Note: the PDK is modified. The flow below ran on ASAP7 with modified .lib files, in which the cells' delays, pin capacitances and power were randomly rescaled. The results are therefore not those of the original ASAP7. The other PDK files (.lef, .gds, wire RC) are unchanged.

===== config.mk =====
export PLATFORM = asap7
export DESIGN_NAME = shift_lr_pipe
export DESIGN_NICKNAME = d
export VERILOG_FILES = /design/src/rtl/shift_lr_pipe.sv
export SDC_FILE = /design/constraint.sdc
export NUM_CORES = 1
export LEC_CHECK = 0
export BC_NLDM_LIB_FILES = /design/modified/asap7sc7p5t_AO_RVT_FF_nldm_211120.lib /design/modified/asap7sc7p5t_INVBUF_RVT_FF_nldm_220122.lib /design/modified/asap7sc7p5t_OA_RVT_FF_nldm_211120.lib /design/modified/asap7sc7p5t_SIMPLE_RVT_FF_nldm_211120.lib /design/modified/asap7sc7p5t_SEQ_RVT_FF_nldm_220123.lib
export BUFFER_PORTS_ARGS = -buffer_cell BUFx2_ASAP7_75t_R
export CORE_MARGIN = 2.5
export CORE_UTILIZATION = 60
export CORNER = BC
export CTS_CLUSTER_DIAMETER = 8
export DETAILED_ROUTE_END_ITERATION = 12
export PLACE_DENSITY = 0.82
export SLEW_MARGIN = 20
export SYNTH_ARGS = -nofsm -noshare
export SYNTH_HDL_FRONTEND = slang
export SYNTH_SLANG_ARGS = --single-unit
export TNS_END_PERCENT = 50

===== constraint.sdc =====
# times in ps, capacitances in fF
create_clock -name clk -period 355 [get_ports clk]
set_clock_uncertainty 10 [all_clocks]
set_input_delay 35.5 -clock clk [delete_from_list [all_inputs] [get_ports clk]]
set_output_delay 35.5 -clock clk [all_outputs]
set_load 0.5 [all_outputs]

===== src/rtl/shift_lr_pipe.sv =====
// Pipelined logical/arithmetic/rotate shifter: one register stage per shift-amount
// bit, valid/ready handshake with bubble collapse, carry-out and zero flags.
module shift_lr_pipe #(
  parameter  int WIDTH = 32,
  localparam int SW    = $clog2(WIDTH)
) (
  input  logic             clk,
  input  logic             rst_n,
  input  logic             in_valid,
  output logic             in_ready,
  input  logic [WIDTH-1:0] x,
  input  logic [SW-1:0]    s,
  input  logic             left,
  input  logic             log,
  input  logic             rot,
  output logic             out_valid,
  input  logic             out_ready,
  output logic [WIDTH-1:0] z,
  output logic             cout,
  output logic             zero
);

  logic [WIDTH-1:0] data_r  [SW];
  logic             valid_r [SW];
  logic             cout_r  [SW];
  logic [SW-1:0]    s_r     [SW-1];
  logic             left_r  [SW-1];
  logic             log_r   [SW-1];
  logic             rot_r   [SW-1];
  logic             zero_r;
  logic [SW-1:0]    adv_s;

  // Stage k may load whenever it is empty or its contents move on this edge.
  always_comb begin
    adv_s         = {SW{1'b0}};
    adv_s[SW-1]   = ~valid_r[SW-1] | out_ready;
    for (int k = SW - 2; k >= 0; k--) begin
      adv_s[k] = ~valid_r[k] | adv_s[k+1];
    end
  end

  for (genvar k = 0; k < SW; k++) begin : g_stage
    localparam int AMT = 1 << k;

    logic [WIDTH-1:0] d_in_s;
    logic [WIDTH-1:0] d_nx_s;
    logic [SW-1:0]    s_in_s;
    logic             v_in_s;
    logic             l_in_s;
    logic             g_in_s;
    logic             r_in_s;
    logic             c_in_s;
    logic             b_s;
    logic             c_nx_s;

    if (k == 0) begin : g_src
      assign d_in_s = x;
      assign s_in_s = s;
      assign v_in_s = in_valid;
      assign l_in_s = left;
      assign g_in_s = log;
      assign r_in_s = rot;
      assign c_in_s = 1'b0;
    end else begin : g_src
      assign d_in_s = data_r[k-1];
      assign s_in_s = s_r[k-1];
      assign v_in_s = valid_r[k-1];
      assign l_in_s = left_r[k-1];
      assign g_in_s = log_r[k-1];
      assign r_in_s = rot_r[k-1];
      assign c_in_s = cout_r[k-1];
    end

    // The amount travels shifted down one bit per stage, so only the last stage's
    // bit 0 can be set and the reduction equals that bit.
    if (k == SW - 1) begin : g_bit
      assign b_s = |s_in_s;
    end else begin : g_bit
      assign b_s = s_in_s[0];
    end

    // Shift/rotate by 2^k; COUT takes the last bit leaving (or wrapping) the word.
    always_comb begin
      d_nx_s = d_in_s;
      c_nx_s = c_in_s;
      if (b_s) begin
        if (l_in_s) begin
          c_nx_s = d_in_s[WIDTH-AMT];
          if (r_in_s) begin
            d_nx_s = (d_in_s << AMT) | (d_in_s >> (WIDTH - AMT));
          end else begin
            d_nx_s = d_in_s << AMT;
          end
        end else begin
          c_nx_s = d_in_s[AMT-1];
          if (r_in_s) begin
            d_nx_s = (d_in_s >> AMT) | (d_in_s << (WIDTH - AMT));
          end else if (g_in_s) begin
            d_nx_s = d_in_s >> AMT;
          end else begin
            d_nx_s = $signed(d_in_s) >>> AMT;
          end
        end
      end else begin
        d_nx_s = d_in_s;
        c_nx_s = c_in_s;
      end
    end

    // Result path register; payload only captured for real operations.
    always_ff @(posedge clk or negedge rst_n) begin
      if (!rst_n) begin
        valid_r[k] <= 1'b0;
        data_r[k]  <= {WIDTH{1'b0}};
        cout_r[k]  <= 1'b0;
      end else if (adv_s[k]) begin
        valid_r[k] <= v_in_s;
        if (v_in_s) begin
          data_r[k] <= d_nx_s;
          cout_r[k] <= c_nx_s;
        end
      end
    end

    if (k < SW - 1) begin : g_ctl
      // Control fields carried forward to the remaining stages.
      always_ff @(posedge clk or negedge rst_n) begin
        if (!rst_n) begin
          s_r[k]    <= {SW{1'b0}};
          left_r[k] <= 1'b0;
          log_r[k]  <= 1'b0;
          rot_r[k]  <= 1'b0;
        end else if (adv_s[k] && v_in_s) begin
          s_r[k]    <= s_in_s >> 1;
          left_r[k] <= l_in_s;
          log_r[k]  <= g_in_s;
          rot_r[k]  <= r_in_s;
        end
      end
    end else begin : g_zero
      // Zero flag registered alongside the final data.
      always_ff @(posedge clk or negedge rst_n) begin
        if (!rst_n) begin
          zero_r <= 1'b0;
        end else if (adv_s[k] && v_in_s) begin
          zero_r <= (d_nx_s == {WIDTH{1'b0}});
        end
      end
    end
  end

  assign in_ready  = adv_s[0];
  assign out_valid = valid_r[SW-1];
  assign z         = data_r[SW-1];
  assign cout      = cout_r[SW-1];
  assign zero      = zero_r;

endmodule


===== asap7_excerpts/config.mk =====
# From asap7/config.mk (excerpt)
# The design's config.mk overrides what is set with ?=.
export DONT_USE_CELLS          = *x1p*_ASAP7* *xp*_ASAP7*
export DONT_USE_CELLS          += SDF* ICG*
export IO_PLACER_H             ?= M4
export IO_PLACER_V             ?= M5
export MIN_ROUTING_LAYER       ?= M2
export MIN_CLK_ROUTING_LAYER   ?= M4
export MAX_ROUTING_LAYER       ?= M7

===== asap7_excerpts/tech.lef =====
# From asap7/lef/asap7_tech_1x_201209.lef (excerpt)
LAYER M1
  TYPE ROUTING ;
  DIRECTION VERTICAL ;
  PITCH 0.036 ;
  WIDTH 0.018 ;
END M1
LAYER M2
  TYPE ROUTING ;
  DIRECTION HORIZONTAL ;
  WIDTH 0.018 ;
  PITCH 0.045 0.036 ;
END M2
LAYER M3
  TYPE ROUTING ;
  DIRECTION VERTICAL ;
  PITCH 0.036 ;
  WIDTH 0.018 ;
END M3
LAYER M4
  TYPE ROUTING ;
  DIRECTION HORIZONTAL ;
  PITCH 0.048 ;
  WIDTH 0.024 ;
END M4
LAYER M5
  TYPE ROUTING ;
  DIRECTION VERTICAL ;
  PITCH 0.048 ;
  WIDTH 0.024 ;
END M5
LAYER M6
  TYPE ROUTING ;
  DIRECTION HORIZONTAL ;
  PITCH 0.064 ;
  WIDTH 0.032 ;
END M6
LAYER M7
  TYPE ROUTING ;
  DIRECTION VERTICAL ;
  PITCH 0.064 ;
  WIDTH 0.032 ;
  TYPE ROUTING ;
  DIRECTION VERTICAL ;
END M7
# From asap7/lef/asap7sc7p5t_28_R_1x_220121a.lef (excerpt)
SITE asap7sc7p5t
  CLASS CORE ;
  SIZE 0.054 BY 0.270 ;
END asap7sc7p5t

===== asap7_excerpts/setRC.tcl =====
# From asap7/setRC.tcl (excerpt)
# kohm/um and fF/um, for estimates until the routed wires are extracted.
set_layer_rc -layer M2 -resistance 4.62311E-02 -capacitance 1.84542E-01
set_layer_rc -layer M3 -resistance 3.63251E-02 -capacitance 1.53955E-01
set_layer_rc -layer M4 -resistance 2.03083E-02 -capacitance 1.89434E-01
set_layer_rc -layer M5 -resistance 1.93005E-02 -capacitance 1.71593E-01
set_layer_rc -layer M6 -resistance 1.18619E-02 -capacitance 1.76146E-01
set_layer_rc -layer M7 -resistance 1.25311E-02 -capacitance 1.47030E-01
set_wire_rc -signal -resistance 3.23151E-02 -capacitance 1.73323E-01
set_wire_rc -clock -resistance 5.13971E-02 -capacitance 1.44549E-01

===== asap7_excerpts/modified/cells.lib =====
/* Modified .lib (not the original ASAP7 values) */
/* An excerpt, not the whole library; the values are the modified ones that the flow read. It holds,
   for a selection of cell families, the type with the most total area after synthesis of run 1. It
   also covers part of the worst setup path after synthesis of run 1. Some of that path's arcs have
   their delay table, with only the index points near the path's slews and loads. Where several
   tables fit an arc's edges, the slowest sets its delay; tables that set no delay on this path are
   left out. The other tables are samples, cut to their first index points. Units and nominal
   conditions, the same in each file, are given once. Everything else is left out. */
/* /design/modified/asap7sc7p5t_AO_RVT_FF_nldm_211120.lib (modified) */
library (asap7sc7p5t_AO_RVT_FF_nldm_211120) {
  delay_model : table_lookup;
  capacitive_load_unit (1,ff);
  leakage_power_unit : "1pW";
  time_unit : "1ps";
  voltage_unit : "1V";
  input_threshold_pct_fall : 50;
  input_threshold_pct_rise : 50;
  nom_voltage : 0.77;
  output_threshold_pct_fall : 50;
  output_threshold_pct_rise : 50;
  slew_lower_threshold_pct_fall : 10;
  slew_lower_threshold_pct_rise : 10;
  slew_upper_threshold_pct_fall : 90;
  slew_upper_threshold_pct_rise : 90;
  lu_table_template (delay_template_7x7_x1) {
    variable_1 : input_net_transition;
    variable_2 : total_output_net_capacitance;
  }
  power_lut_template (power_template_7x7_x1) {
    variable_1 : input_transition_time;
    variable_2 : total_output_net_capacitance;
  }
  cell (AOI21x1_ASAP7_75t_R) {
    area : 0.11664;
    leakage_power () {
      value : 42.8201;
    }
    pin (Y) {
      direction : output;
      function : "(!A1 * !B) + (!A2 * !B)";
      timing () {
        related_pin : "A1";
        timing_sense : negative_unate;
        timing_type : combinational;
        cell_rise (delay_template_7x7_x1) {
          index_1 ("5, 10");
          index_2 ("0.36, 0.72");
          values ( \
            "7.81826, 9.17572", \
            "9.04994, 10.559" \
          );
        }
      }
      internal_power () {
        related_pin : "B";
        when : "(!A1 * !A2)";
        rise_power (power_template_7x7_x1) {
          index_1 ("5, 10");
          index_2 ("0.36, 0.72, 1.44");
          values ( \
            "0.448224, 0.454823, 0.461682", \
            "0.440681, 0.444342, 0.4508" \
          );
        }
      }
    }
    pin (A1) {
      direction : input;
      capacitance : 1.30178;
    }
    pin (A2) {
      direction : input;
      capacitance : 1.14426;
    }
    pin (B) {
      direction : input;
      capacitance : 1.3037;
    }
  }
}
/* /design/modified/asap7sc7p5t_INVBUF_RVT_FF_nldm_220122.lib (modified) */
library (asap7sc7p5t_INVBUF_RVT_FF_nldm_211120) {
  lu_table_template (delay_template_7x7_x1) {
    variable_1 : input_net_transition;
    variable_2 : total_output_net_capacitance;
  }
  cell (BUFx2_ASAP7_75t_R) {
    area : 0.0729;
    leakage_power () {
      value : 52.1872;
    }
    pin (Y) {
      direction : output;
      function : "A";
      timing () {
        related_pin : "A";
        timing_sense : positive_unate;
        timing_type : combinational;
        cell_fall (delay_template_7x7_x1) {
          index_1 ("10, 20, 40, 80");
          index_2 ("2.88, 5.76, 11.52");
          values ( \
            "23.4533, 28.6026, 38.0408", \
            "27.716, 32.8689, 42.2498", \
            "34.3581, 39.6867, 49.1908", \
            "43.6123, 49.0877, 58.855" \
          );
        }
      }
    }
    pin (A) {
      direction : input;
      capacitance : 0.628976;
    }
  }
  cell (INVx1_ASAP7_75t_R) {
    area : 0.04374;
    leakage_power () {
      value : 18.5912;
    }
    pin (Y) {
      direction : output;
      function : "!A";
      timing () {
        related_pin : "A";
        timing_sense : negative_unate;
        timing_type : combinational;
        cell_rise (delay_template_7x7_x1) {
          index_1 ("5, 10");
          index_2 ("0.72, 1.44");
          values ( \
            "3.65512, 5.04493", \
            "4.69528, 6.22841" \
          );
        }
      }
    }
    pin (A) {
      direction : input;
      capacitance : 0.950365;
    }
  }
}
/* /design/modified/asap7sc7p5t_OA_RVT_FF_nldm_211120.lib (modified) */
library (asap7sc7p5t_OA_RVT_FF_nldm_211120) {
  lu_table_template (delay_template_7x7_x1) {
    variable_1 : input_net_transition;
    variable_2 : total_output_net_capacitance;
  }
  power_lut_template (power_template_7x7_x1) {
    variable_1 : input_transition_time;
    variable_2 : total_output_net_capacitance;
  }
  cell (OA211x2_ASAP7_75t_R) {
    area : 0.11664;
    leakage_power () {
      value : 58.2311;
    }
    pin (Y) {
      direction : output;
      function : "(A1 * B * C) + (A2 * B * C)";
      internal_power () {
        related_pin : "C";
        when : "(!A1 * A2 * B)";
        rise_power (power_template_7x7_x1) {
          index_1 ("5, 10");
          index_2 ("1.44, 2.88");
          values ( \
            "0.29992, 0.307761", \
            "0.297139, 0.304714" \
          );
        }
      }
    }
    pin (A1) {
      direction : input;
      capacitance : 0.660223;
    }
    pin (A2) {
      direction : input;
      capacitance : 0.695911;
    }
    pin (B) {
      direction : input;
      capacitance : 0.533161;
    }
    pin (C) {
      direction : input;
      capacitance : 0.545658;
    }
  }
  cell (OA21x2_ASAP7_75t_R) {
    area : 0.10206;
    pin (Y) {
      direction : output;
      function : "(A1 * B) + (A2 * B)";
      timing () {
        related_pin : "B";
        timing_sense : positive_unate;
        timing_type : combinational;
        when : "(A1 * !A2)";
        cell_rise (delay_template_7x7_x1) {
          index_1 ("10, 20, 40");
          index_2 ("1.44, 2.88");
          values ( \
            "22.6231, 25.9882", \
            "24.9897, 28.35", \
            "28.6612, 32.1091" \
          );
        }
      }
    }
    pin (A1) {
      direction : input;
      capacitance : 0.754396;
    }
    pin (A2) {
      direction : input;
      capacitance : 0.791158;
    }
    pin (B) {
      direction : input;
      capacitance : 0.776312;
    }
  }
}
/* /design/modified/asap7sc7p5t_SIMPLE_RVT_FF_nldm_211120.lib (modified) */
library (asap7sc7p5t_SIMPLE_RVT_FF_nldm_250407) {
  lu_table_template (delay_template_7x7) {
    variable_1 : input_net_transition;
    variable_2 : total_output_net_capacitance;
  }
  cell (AND2x2_ASAP7_75t_R) {
    area : 0.08748;
    cell_leakage_power : 72.1977;
    leakage_power () {
      value : 72.1977;
    }
    pin (Y) {
      direction : output;
      function : "(A * B)";
      timing () {
        related_pin : "A";
        timing_sense : positive_unate;
        timing_type : combinational;
        cell_rise (delay_template_7x7) {
          index_1 ("5, 10");
          index_2 ("1.44, 2.88, 5.76");
          values ( \
            "11.1414, 13.0492, 16.3401", \
            "11.8851, 13.791, 17.0776" \
          );
        }
      }
    }
    pin (A) {
      direction : input;
      capacitance : 0.656011;
    }
    pin (B) {
      direction : input;
      capacitance : 0.669333;
    }
  }
  cell (NAND2x1_ASAP7_75t_R) {
    area : 0.08748;
    cell_leakage_power : 29.9393;
    leakage_power () {
      value : 29.9393;
    }
    pin (Y) {
      direction : output;
      function : "(!A) + (!B)";
      timing () {
        related_pin : "B";
        timing_sense : negative_unate;
        timing_type : combinational;
        cell_rise (delay_template_7x7) {
          index_1 ("10, 20, 40");
          index_2 ("0.72, 1.44");
          values ( \
            "7.72583, 9.81723", \
            "9.94574, 12.7116", \
            "13.1964, 16.8201" \
          );
        }
      }
    }
    pin (A) {
      direction : input;
      capacitance : 1.32715;
    }
    pin (B) {
      direction : input;
      capacitance : 1.32908;
    }
  }
  cell (NOR2x1_ASAP7_75t_R) {
    area : 0.08748;
    cell_leakage_power : 25.6888;
    leakage_power () {
      value : 25.6888;
    }
    pin (Y) {
      direction : output;
      function : "(!A * !B)";
      timing () {
        related_pin : "B";
        timing_sense : negative_unate;
        timing_type : combinational;
        cell_fall (delay_template_7x7) {
          index_1 ("10, 20, 40");
          index_2 ("0.72, 1.44, 2.88");
          values ( \
            "7.0228, 8.9816, 12.4534", \
            "8.72219, 11.3122, 15.4542", \
            "11.005, 14.3717, 19.8073" \
          );
        }
      }
    }
    pin (A) {
      direction : input;
      capacitance : 1.547;
    }
    pin (B) {
      direction : input;
      capacitance : 1.56795;
    }
  }
  cell (OR2x2_ASAP7_75t_R) {
    area : 0.08748;
    cell_leakage_power : 59.8074;
    leakage_power () {
      value : 59.8074;
    }
    pin (Y) {
      direction : output;
      function : "(A) + (B)";
    }
    pin (A) {
      direction : input;
      capacitance : 0.734872;
    }
    pin (B) {
      direction : input;
      capacitance : 0.732214;
    }
  }
  cell (OR3x1_ASAP7_75t_R) {
    area : 0.08748;
    pin (Y) {
      direction : output;
      function : "(A) + (B) + (C)";
      timing () {
        related_pin : "A";
        timing_sense : positive_unate;
        timing_type : combinational;
        cell_fall (delay_template_7x7) {
          index_1 ("40, 80, 160");
          index_2 ("1.44, 2.88, 5.76, 11.52");
          values ( \
            "28.0056, 32.2003, 39.4418, 52.6451", \
            "34.4147, 38.6392, 45.9095, 59.3218", \
            "44.2589, 48.6621, 56.0126, 69.3611" \
          );
        }
      }
    }
    pin (A) {
      direction : input;
      capacitance : 0.83673;
    }
    pin (B) {
      direction : input;
      capacitance : 0.784879;
    }
    pin (C) {
      direction : input;
      capacitance : 0.827223;
    }
  }
  cell (TIEHIx1_ASAP7_75t_R) {
    area : 0.04374;
    cell_leakage_power : 0.605392;
    leakage_power () {
      value : 0.605392;
    }
    pin (H) {
      direction : output;
      function : "1";
    }
  }
}
/* /design/modified/asap7sc7p5t_SEQ_RVT_FF_nldm_220123.lib (modified) */
library (asap7sc7p5t_SEQ_RVT_FF_nldm_220123) {
  lu_table_template (delay_template_7x7) {
    variable_1 : input_net_transition;
    variable_2 : total_output_net_capacitance;
  }
  power_lut_template (passive_power_template_7x1) {
    variable_1 : input_transition_time;
  }
  cell (DFFASRHQNx1_ASAP7_75t_R) {
    area : 0.37908;
    leakage_power () {
      value : 158.257;
    }
    pin (QN) {
      direction : output;
      function : "IQN";
      timing () {
        related_pin : "CLK";
        timing_sense : non_unate;
        timing_type : rising_edge;
        cell_fall (delay_template_7x7) {
          index_1 ("5, 10");
          index_2 ("1.44, 2.88, 5.76");
          values ( \
            "56.2126, 64.9917, 78.382", \
            "58.3493, 67.1294, 80.5156" \
          );
        }
      }
    }
    pin (CLK) {
      direction : input;
      capacitance : 0.744665;
      internal_power () {
        when : "(!D * !RESETN * !SETN * !QN)";
        rise_power (passive_power_template_7x1) {
          index_1 ("5, 10");
          values ( \
            "0.39471, 0.388999" \
          );
        }
      }
    }
    pin (D) {
      direction : input;
      capacitance : 0.922675;
    }
    pin (RESETN) {
      direction : input;
      capacitance : 1.18831;
    }
    pin (SETN) {
      direction : input;
      capacitance : 1.7234;
    }
    ff (IQN,IQNN) {
      clear : "!SETN";
      clocked_on : "CLK";
      next_state : "!D";
      preset : "!RESETN";
    }
  }
}

Results with the modified .lib:
# Use of the excerpt's cells after synthesis of run 1

Instances and area:

| library cell     | count | area of all instances (um2) |
|---|---|---|
| DFFASRHQNx1      | 193   | 73.162 |
| AOI21x1          | 150   | 17.496 |
| OA211x2          | 143   | 16.680 |
| AND2x2           | 106   | 9.273 |
| OR2x2            | 96    | 8.398 |
| BUFx2            | 87    | 6.342 |
| NAND2x1          | 67    | 5.861 |
| OA21x2           | 39    | 3.980 |
| INVx1            | 76    | 3.324 |
| NOR2x1           | 28    | 2.449 |
| OR3x1            | 18    | 1.575 |
| TIEHIx1          | 1     | 0.044 |
| other types (16) | 213   | 22.016 |
| total            | 1217  | 170.601 |

# Worst setup path after synthesis of run 1, arc by arc

No wires, ideal clock.

Kind: register to register
Launch clock arrival: 0.0 ps

Arcs:

| library cell | pins      | edges        | slew at the input (ps) | fanout | load (fF) | cell delay (ps) |
|---|---|---|---|---|---|---|
| DFFASRHQNx1  | CLK to QN | rise to fall | 0.0                    | 5      | 5.64      | 75.7 |
| OR3x1        | A to Y    | fall to fall | 55.5                   | 5      | 5.56      | 41.4 |
| NOR2x1       | B to Y    | fall to rise | 31.0                   | 3      | 3.11      | 19.4 |
| NOR2x1       | B to Y    | rise to fall | 26.9                   | 3      | 1.89      | 13.8 |
| BUFx2        | A to Y    | fall to fall | 19.9                   | 10     | 5.36      | 32.1 |
| BUFx2        | A to Y    | fall to fall | 22.5                   | 10     | 7.49      | 36.5 |
| NAND2x1      | B to Y    | fall to rise | 29.5                   | 1      | 0.78      | 11.7 |
| OA21x2       | B to Y    | rise to rise | 16.2                   | 1      | 0.92      | 22.9 |

Arrival: 253.5 ps
Required time: 324.2 ps
Path slack: 70.7 ps

Results with the modified .lib:
==> results of run 1 <==
[cells in the mapped netlist, types with 17 or more instances]
cell type | instances | area (sq um)
INVx1 | 76 | 3.32
OA211x2 | 143 | 16.7
OR2x2 | 96 | 8.40
OR3x1 | 18 | 1.57
NOR2x1 | 28 | 2.45
OA21x2 | 39 | 3.98
DFFASRHQNx1 | 193 | 73.2
OAI22x1 | 17 | 2.48
AOI21x1 | 150 | 17.5
NAND2x1 | 67 | 5.86
AND2x2 | 106 | 9.27
BUFx2 | 87 | 6.34
AO21x1 | 116 | 10.1
[worst reg2reg max path: stages (launching register included)]
cell and delay (ps):
DFFASRHQNx1 73, OR3x1 38, NOR2x1 22, NOR2x1 59
OA211x2 97, AOI21x1 17
[logic make-up (layout without fill, tap and decap cells)]
logic type	count (synthesis)	after routing	synth area share [%]
buffers and inverters	179	394	6.62
and+or+nand+nor	347	347	18.0
other	1	193	0.0256
AOI/OAI and AO/OA	497	497	32.5
DFF	193	193	42.9
[registers in the layout (all words and copies together) (netlist names)]
name / cells
cout: 1
g_stage.s_in_s: 10
z: 32
g_stage.g_in_s: 4
out_valid: 1
g_stage.d_in_s: 128
zero: 1
g_stage.c_in_s: 4
g_stage.l_in_s: 4
g_stage.v_in_s: 4
g_stage.r_in_s: 4
[cell usage in the layout (no fill, tap or decap), drive strengths merged, types with 67 or more instances in the layout]
cell type / count
AO21: 116
OA211: 143
DFFASRHQN: 193
BUF: 304
OR2: 96
AOI21: 150
NAND2: 67
TIEHI: 193
AND2: 107
INV: 81
[what timing repair did]
action,CTS,global route
hold buffers,169,2
setup buffers,0,0
endpoints found under the hold margin,124,3
[through the flow]
step           utilization, %  setup slack [ps]
2_1_floorplan               -              70.7
3_5_place_dp             66.5              32.9
4_1_cts                  73.7              24.7
5_1_grt                  73.8              7.91
6_report                 73.8              12.3
3_3_place_gp             66.5              33.7
[final cells by class]
class | count | area, sq um | area share (%)
clock buffers | 18 | 3.81 | 1.87
clock inverters | 14 | 3.66 | 1.79
inverters | 76 | 3.32 | 1.63
multi-input cells | 844 | 86.1 | 42.2
flip-flops and latches | 193 | 73.2 | 35.9
well taps | 122 | 3.56 | 1.74
tie cells | 193 | 8.44 | 4.14
repair buffers | 286 | 22.0 | 10.8
[routing by layer]
| metal | vias up | GRT usage, % | share of wire [%] |
|---|---|---|---|
| M1 | 4849 | - | - |
| M2 | 7504 | 23.0 | 33 |
| M3 | 1185 | 21.5 | 52 |
| M4 | 91 | 2.79 | 13 |
| M5 | 0 | 1.74 | 1.8 |
| M6 | 0 | 0 | 0 |
| M7 | - | 0 | 0 |
[worst paths after layout]
check | start | cells past startpoint | endpoint | slack [ps]
setup / recovery | out_valid | 5 | g_stage[3].d_in_s[17] | 12
hold / removal | out_ready | 6 | out_valid | 5
setup reg to reg | out_valid | 5 | g_stage[3].d_in_s[17] | 12
hold reg to reg | z[31] | 1 | z[31] | 47
max in group asynchronous | rst_n | 6 | g_stage[2].d_in_s[11] | 236
min in group asynchronous | rst_n | 6 | z[5] | 11
[power by group through the flow]
stage,clock network [W],logic (W),registers (W)
global route,0.000978,0.00227,0.00199
finish,0.000955,0.00220,0.00197
global placement,0,0.00209,0.00199
CTS,0.000952,0.00218,0.00196
detailed placement,0,0.00211,0.00199
floorplan,0,0.00188,0.00188
==> impl_metrics.tcl, run 1 <==
set metrics [dict create \
    status "finished clean" \
    grt_pass1_wl_microns 6420 \
    finalSetupViolations 0 \
    drive_gt1_share_pct 44.0 \
    grtUsageTotal_pct 10.1 \
    postSynth.asyncResetShare_pct 100 \
    seqPwrFrac_pct 38.5 \
    rsz0062_at_grt "false" \
    slew_headroom_pct 41.6 \
    ant_nets 0 \
    grt_max_degree 60 \
    wirelength_microns 4070 \
    layout.nets 1655 \
    clock_path_buffers 2 \
    avgSynthCellArea_sq_um 0.140 \
    route.layer.m2.wl_microns 1350 \
    cp_slowest_cell "OA211x2" \
    diodes 0 \
    clock_latency_ps 99 \
    cts_buffers 17 \
    arrival_ps 404 \
    fp.dieH_microns 21.9 \
    drc 0 \
    avgViaCountPerCell 7.81 \
    cp_max_fo 32 \
    startpoint_type "flip-flop" \
    critPathTopFamily "simple AND/OR/NAND/NOR gates" \
    synthesis.area_sq_um 171 \
    stdcell_count 1746 \
    worstSetupPathType "flip-flop to flip-flop" \
    p_clk_share_pct 18.6 \
    worst_pin_slew_ps 187 \
    placementRows 61 \
    fin_tns_setup_ps 0 \
    p_comb_share_pct 42.9 \
    port_buffers 79 \
    dr.pass1.iters 4 \
    required_ps 417 \
    first_iter_violations 458 \
    slowest_delay_ps 82 \
    dp_hpwl_microns 2700 \
    min_path_type "primary input to flip-flop" \
    max_clock_freq_ghz 2.92 \
    clk_pin_slew_worst_paths_ps 34 \
    power_switching_w 0.00198 \
    die-area_sq_um 478 \
    powerDensity_nw_per_um2 25100 \
    dr_wl_m3_microns 2130 \
    wire_per_inst_microns 2.33 \
    placedCellCount 1543 \
    peakVddDrop_v 0.00799 \
    via_count 13600 \
    cp.buffers_inverters 0 \
    cts_sinks 193 \
    drv_cap 0 \
    ctsHtreeMaxLevel 4 \
    p_int_w 0.00314 \
    placed_area_sq_um 184 \
    yosys_warnings 1 \
    slew_violations 0 \
    ys_types 28 \
    yosys_most_used_dff "DFFASRHQNx1" \
    route.m4.wl_microns 524 \
    gp_congestion 0.572 \
    hold_ws_ps 5.22 \
    die_w_microns 21.9 \
    critPathCaptureType "flip-flop" \
    fin_crit_ps 343 \
    total_power_w 0.00512 \
    fillerInstances 1246 \
    cts_tree "done" \
    core_sq_um 277 \
    swShare_pct 38.7 \
    root_buffer "BUFx4" \
    design_area_sq_um 204 \
    leakagePower_nw 67.5 \
    gr-total-overflow 0 \
    cpMostUsedCell "NOR2x1" \
    area_growth_pct 19.6 \
    num_io_pins 80 \
    hold_viol 0 \
    start_util_pct 61.7 \
    grt_pass1_vias 11900 \
    crit_path_cell_trace "OR3x1 > NOR2x1 > NOR2x1 > OA211x2 > AOI21x1" \
    yosys_register_bits 193 \
    yosysSeqAreaShare_pct 42.9 \
    synth_cells 1217 \
    fin_crit_sh_pct 96.5 \
]
Note: power is estimated with default switching activity, not from simulation.
==> run 2: changes to the inputs <==
Settings changed: CORE_ASPECT_RATIO set to 1.1.
Results with the modified .lib:
==> run 2 against run 1 <==
Net effect: utilization is 0.48 points lower; power is 0.93% lower; combinational power hardly changed; wire length is 6.2% lower; clock-buffer cell count is 4 higher; register-to-register slack hardly changed; first-iteration DRC count is 1.3% higher; die area hardly changed; hold slack worse by 0.31 ps; via count is 4.8% lower; sequential power hardly changed; critical path depth is 1 higher; critical path type unchanged; critical endpoint is now g_stage[1].d_in_s[12]; largest cell class unchanged; largest power group unchanged; highest routed layer unchanged.
==> impl_metrics.tcl, run 2 (synthesis gave the netlist of run 1 again) <==
set metrics [dict create \
    worstSetupPathType "flip-flop to flip-flop" \
    wire_per_inst_microns 2.18 \
    route.m4.wl_microns 356 \
    final_common_cell "BUFx2" \
    core_sq_um 277 \
    dr.pass1.iters 4 \
    startpoint_type "flip-flop" \
    p_comb_share_pct 43.0 \
    status "finished clean" \
    arrival_ps 409 \
    grtUsageTotal_pct 9.67 \
    largest_reg_flops 128 \
    slew_violations 0 \
    via_count 13000 \
    peakVddDrop_v 0.0126 \
    clock_latency_ps 96 \
    ant_nets 0 \
    drc 0 \
    fillerInstances 1322 \
    critPathCaptureType "flip-flop" \
    required_ps 422 \
    final_cell_mix "BUFx2, DFFASRHQNx1, TIEHIx1" \
    gp_congestion 0.579 \
    cts_setup_buffers 0 \
    num_io_pins 80 \
    dp_hpwl_microns 2680 \
    fp.dieH_microns 22.7 \
    min_path_type "primary input to flip-flop" \
    r2r_start "g_stage[2].v_in_s" \
    hold_ws_ps 4.91 \
    finalSetupViolations 0 \
    max_clock_freq_ghz 2.92 \
    route.layer.m2.wl_microns 1230 \
    die-area_sq_um 478 \
    cp_max_fo 43 \
    drv_cap 0 \
    hold_viol 0 \
    clock_path_buffers 2 \
    swShare_pct 36.0 \
    fin_tns_setup_ps 0 \
    p_int_w 0.00325 \
    grt_pass1_wl_microns 6090 \
    powerDensity_nw_per_um2 25000 \
    port_buffers 79 \
    rsz0062_at_grt "false" \
    cpMostUsedCell "BUFx2" \
    placedCellCount 1556 \
    start_util_pct 61.6 \
    leakagePower_nw 67.9 \
    root_buffer "BUFx4" \
    power_switching_w 0.00183 \
    drive_gt1_share_pct 44.0 \
    slew_headroom_pct 50.2 \
    clk_pin_slew_worst_paths_ps 22 \
    seq_area_sq_um 73.2 \
    seqPwrFrac_pct 38.6 \
    die_w_microns 21.1 \
    slowest_delay_ps 101 \
    ctsHtreeMaxLevel 4 \
    avgViaCountPerCell 7.40 \
    crit_start "g_stage[2].v_in_s" \
    stdcell_count 1752 \
    cts_tree "done" \
    gr-total-overflow 0 \
    cp_slowest_cell "DFFASRHQNx1" \
    worst_pin_slew_ps 159 \
    cts_buffers 17 \
    grt_max_degree 55 \
    fin_crit_ps 343 \
    cts_sinks 193 \
    fin_crit_sh_pct 96.5 \
    p_clk_share_pct 18.4 \
    worstHoldStart "x[0]" \
    area_growth_pct 19.0 \
    wirelength_microns 3820 \
    layout.nets 1658 \
    diodes 0 \
    r2r_slack_ps 12 \
    crit_path_cell_trace "OR3x1 > AND2x4 > OA211x2 > BUFx2 > AOI21x1 > BUFx2" \
    placementRows 64 \
    grt_pass1_vias 11800 \
    first_iter_violations 464 \
    dr_wl_m3_microns 2140 \
    multiInputGateArea_sq_um 86.2 \
]
-- run 2: timing repair --
action	4_1_cts	5_1_grt
hold endpoints to repair	105	2
endpoints found under the setup margin	0	1
hold buffers	165	2
-- run 2: layout make-up --
cell class	instances	area share, %
Multi-Input combinational cell	844	42.4
Sequential cell	193	36.0
Timing Repair Buffer	289	11.1
Tie cell	193	4.16
Clock buffer	22	2.56
Tap cell	128	1.84
Inverter	76	1.64
Clock inverter	7	0.266
-- run 2: path summary, 6_finish.rpt --
check | endpoint | cells past startpoint
max | g_stage[1].d_in_s[12] | 6
min | g_stage[1].c_in_s | 5
max reg2reg | g_stage[1].d_in_s[12] | 6
min reg2reg | z[23] | 1
max in group asynchronous | g_stage[2].d_in_s[21] | 5
min in group asynchronous | g_stage[1].d_in_s[13] | 5
-- run 2: worst max-delay path, delay by kind of cell (launching register included) --
family	cells	cell delay, ps
buffers and inverters	2	47
AND/OR/NAND/NOR	2	84
AO/OA/AOI/OAI	2	67
flip-flops	1	101
-- run 2: per-layer routing --
| layer | part of all wire [%] | track usage, % |
|---|---|---|
| M5 | 2.6 | 2.08 |
| M7 | 0 | 0 |
| M6 | 0 | 0 |
| M2 | 32 | 19.6 |
| M3 | 56 | 22.2 |
| M4 | 9.3 | 2.52 |
-- run 2: power by group through the flow --
stage	Clock (W)	Sequential [W]	Combinational, W
after global routing	0.000961	0.00198	0.00226
after global placement	0	0.00198	0.00208
after CTS	0.000937	0.00195	0.00217
after detailed placement	0	0.00199	0.00210
after floorplan	0	0.00188	0.00188
final	0.000935	0.00196	0.00218
-- run 2: per-stage QoR --
stage	worst slack [ps]	util, %	instance area (sq um)	total power [W]
3_5_place_dp	15.3	66.8	185	0.00409
5_1_grt	8.85	73.3	203	0.00520
3_3_place_gp	23.1	66.8	185	0.00406
2_1_floorplan	70.7	-	179	0.00376
6_report	12.5	73.3	203	0.00507
4_1_cts	9.41	73.2	203	0.00506
==> run 3: changes to the inputs <==
Settings changed: RECOVER_POWER set to 100.
Results with the modified .lib:
==> run 3 against run 2 <==
Net effect: hold slack gained 0.57 ps; combinational power is essentially flat; utilization shrank 0.31 points; sequential share of layout area grew 0.15 points; final cell count is the same; via count grew 0.33%; design area shrank 0.42%; the flow now finishes with violations (slew limit); highest routed layer unchanged; fmax shrank 0.58%; setup slack lost 2.0 ps; die area is the same; non-clock buffer count is the same.
==> impl_metrics.tcl, run 3 (synthesis gave the netlist of run 1 again) <==
set metrics [dict create \
    status "complete, but fails checks" \
    violations "slew limit" \
    critPathCaptureType "flip-flop" \
    slowest_delay_ps 71 \
    die_w_microns 21.1 \
    clock_latency_ps 97 \
    fp.dieH_microns 22.7 \
    cts_sinks 193 \
    root_buffer "BUFx4" \
    first_iter_violations 450 \
    powerDensity_nw_per_um2 25000 \
    grt_use_m2_pct 19.6 \
    cts_tree "done" \
    cp_max_fo 43 \
    final_cell_mix "BUFx2, DFFASRHQNx1, TIEHIx1" \
    required_ps 421 \
    gr-usage-m3_pct 22.2 \
    fin_util_pct 73.0 \
    swShare_pct 36.1 \
    wire_per_inst_microns 2.19 \
    crit_start "g_stage[4].v_in_s" \
    seqPwrFrac_pct 38.8 \
    peakVddDrop_v 0.0126 \
    layout.nets 1658 \
    grt_pass1_wl_microns 6090 \
    placedCellCount 1556 \
    leakagePower_nw 67.2 \
    slew_headroom_pct -6.57 \
    worstHoldStart "x[0]" \
    dp_slack_ps 15.3 \
    fillerInstances 1344 \
    grtUsageTotal_pct 9.67 \
    dp_hpwl_microns 2680 \
    ant_nets 0 \
    crit_path_cell_trace "OR4x1 > OR3x1 > AND2x4 > OA211x2 > BUFx2 > AOI21x1 > BUFx2" \
    cts_setup_buffers 0 \
    cpMostUsedCell "BUFx2" \
    worstSetupPathType "flip-flop to flip-flop" \
    grt_pass1_vias 11800 \
    top_usage_layer "M3" \
    wirelength_microns 3840 \
    final_common_cell "BUFx2" \
    gr-total-overflow 0 \
    cp.buffers_inverters 2 \
    placementRows 64 \
    port_buffers 79 \
    num_io_pins 80 \
    finalSetupViolations 0 \
    max_clock_freq_ghz 2.90 \
    min_path_type "primary input to flip-flop" \
    clk_pin_slew_worst_paths_ps 22 \
    p_comb_share_pct 42.8 \
    fin_ws_ps 10.5 \
    total_power_w 0.00506 \
    avgViaCountPerCell 7.43 \
    diodes 0 \
    fin_tns_setup_ps 0 \
    fin_crit_sh_pct 97.1 \
    dr.pass1.iters 4 \
    cp_slowest_cell "DFFASRHQNx1" \
    grt_max_degree 55 \
    p_int_w 0.00324 \
    gp_congestion 0.579 \
    drv_cap 0 \
    critPathTopFamily "simple AND/OR/NAND/NOR gates" \
    r2r_start "g_stage[4].v_in_s" \
    arrival_ps 411 \
    core_sq_um 277 \
    die-area_sq_um 478 \
    fin_crit_ps 345 \
    clock_path_buffers 2 \
    slew_violations 55 \
    drive_gt1_share_pct 44.0 \
    stdcell_count 1752 \
    largest_reg_flops 128 \
    ctsHtreeMaxLevel 4 \
    p_clk_share_pct 18.4 \
    r2r_slack_ps 10 \
    hold_viol 0 \
    worst_pin_slew_ps 341 \
    start_util_pct 61.6 \
    rsz0062_at_grt "false" \
    globalRoutem4Util_pct 2.52 \
    cts_buffers 17 \
    startpoint_type "flip-flop" \
    drc 0 \
    via_count 13000 \
    power_switching_w 0.00183 \
    area_growth_pct 18.5 \
]
[run 3: changes by cell type in the layout (fill, tap and decap cells not counted)]
cell    change
OR4x1       +1
BUFx8       -2
BUFx6f      -6
OR4x2       -1
BUFx2      +22
BUFx3      -14
[run 3: through the flow]
stage               hold WS (ps)  cell area (sq um)
detailed placement          42.0                185
floorplan                   2.00                179
global placement            42.1                185
global route                2.07                202
finish                      5.48                202
CTS                        0.135                203
[run 3: layout make-up]
cell class              instances  area (sq um)  area share [%]
clock buffers                  22          5.21            2.57
clock inverters                 7         0.539           0.267
inverters                      76          3.32            1.64
multi-input cells             844          86.1            42.6
flip-flops and latches        193          73.2            36.2
well taps                     128          3.73            1.85
tie cells                     193          8.44            4.17
repair buffers                289          21.7            10.7
[run 3: routing by layer]
metal | wire length [microns] | part of all wire, %
M2 | 1230 | 32
M5 | 96 | 2.5
M7 | 0 | 0
M3 | 2160 | 56
M6 | 0 | 0
M4 | 356 | 9.3
[run 3: worst reg2reg max path, stage delays in order, from the launching register on]
cell,delay (ps)
DFFASRHQNx1,71
OR4x1,43
OR3x1,43
AND2x4,33
OA211x2,66
BUFx2,23
AOI21x1,13
BUFx2,25
[run 3: repair_timing]
item | 4_1_cts | 5_1_grt
setup endpoints to repair | 0 | 1
hold buffers | 165 | 2
endpoints found under the hold margin | 105 | 2
[run 3: power groups by stage]
stage | clock (W) | combinational, W | sequential [W]
after floorplan | 0 | 0.00188 | 0.00188
after global placement | 0 | 0.00208 | 0.00198
after detailed placement | 0 | 0.00210 | 0.00199
after CTS | 0.000937 | 0.00217 | 0.00195
after global routing | 0.000961 | 0.00225 | 0.00198
final | 0.000934 | 0.00217 | 0.00196
[run 3: final timing paths]
path | end | cells past startpoint
setup / recovery | g_stage[1].d_in_s[12] | 7
hold / removal | g_stage[1].c_in_s | 5
max in group asynchronous | g_stage[2].d_in_s[21] | 5
hold reg to reg | z[28] | 1
min in group asynchronous | g_stage[1].d_in_s[13] | 5
setup reg to reg | g_stage[1].d_in_s[12] | 7
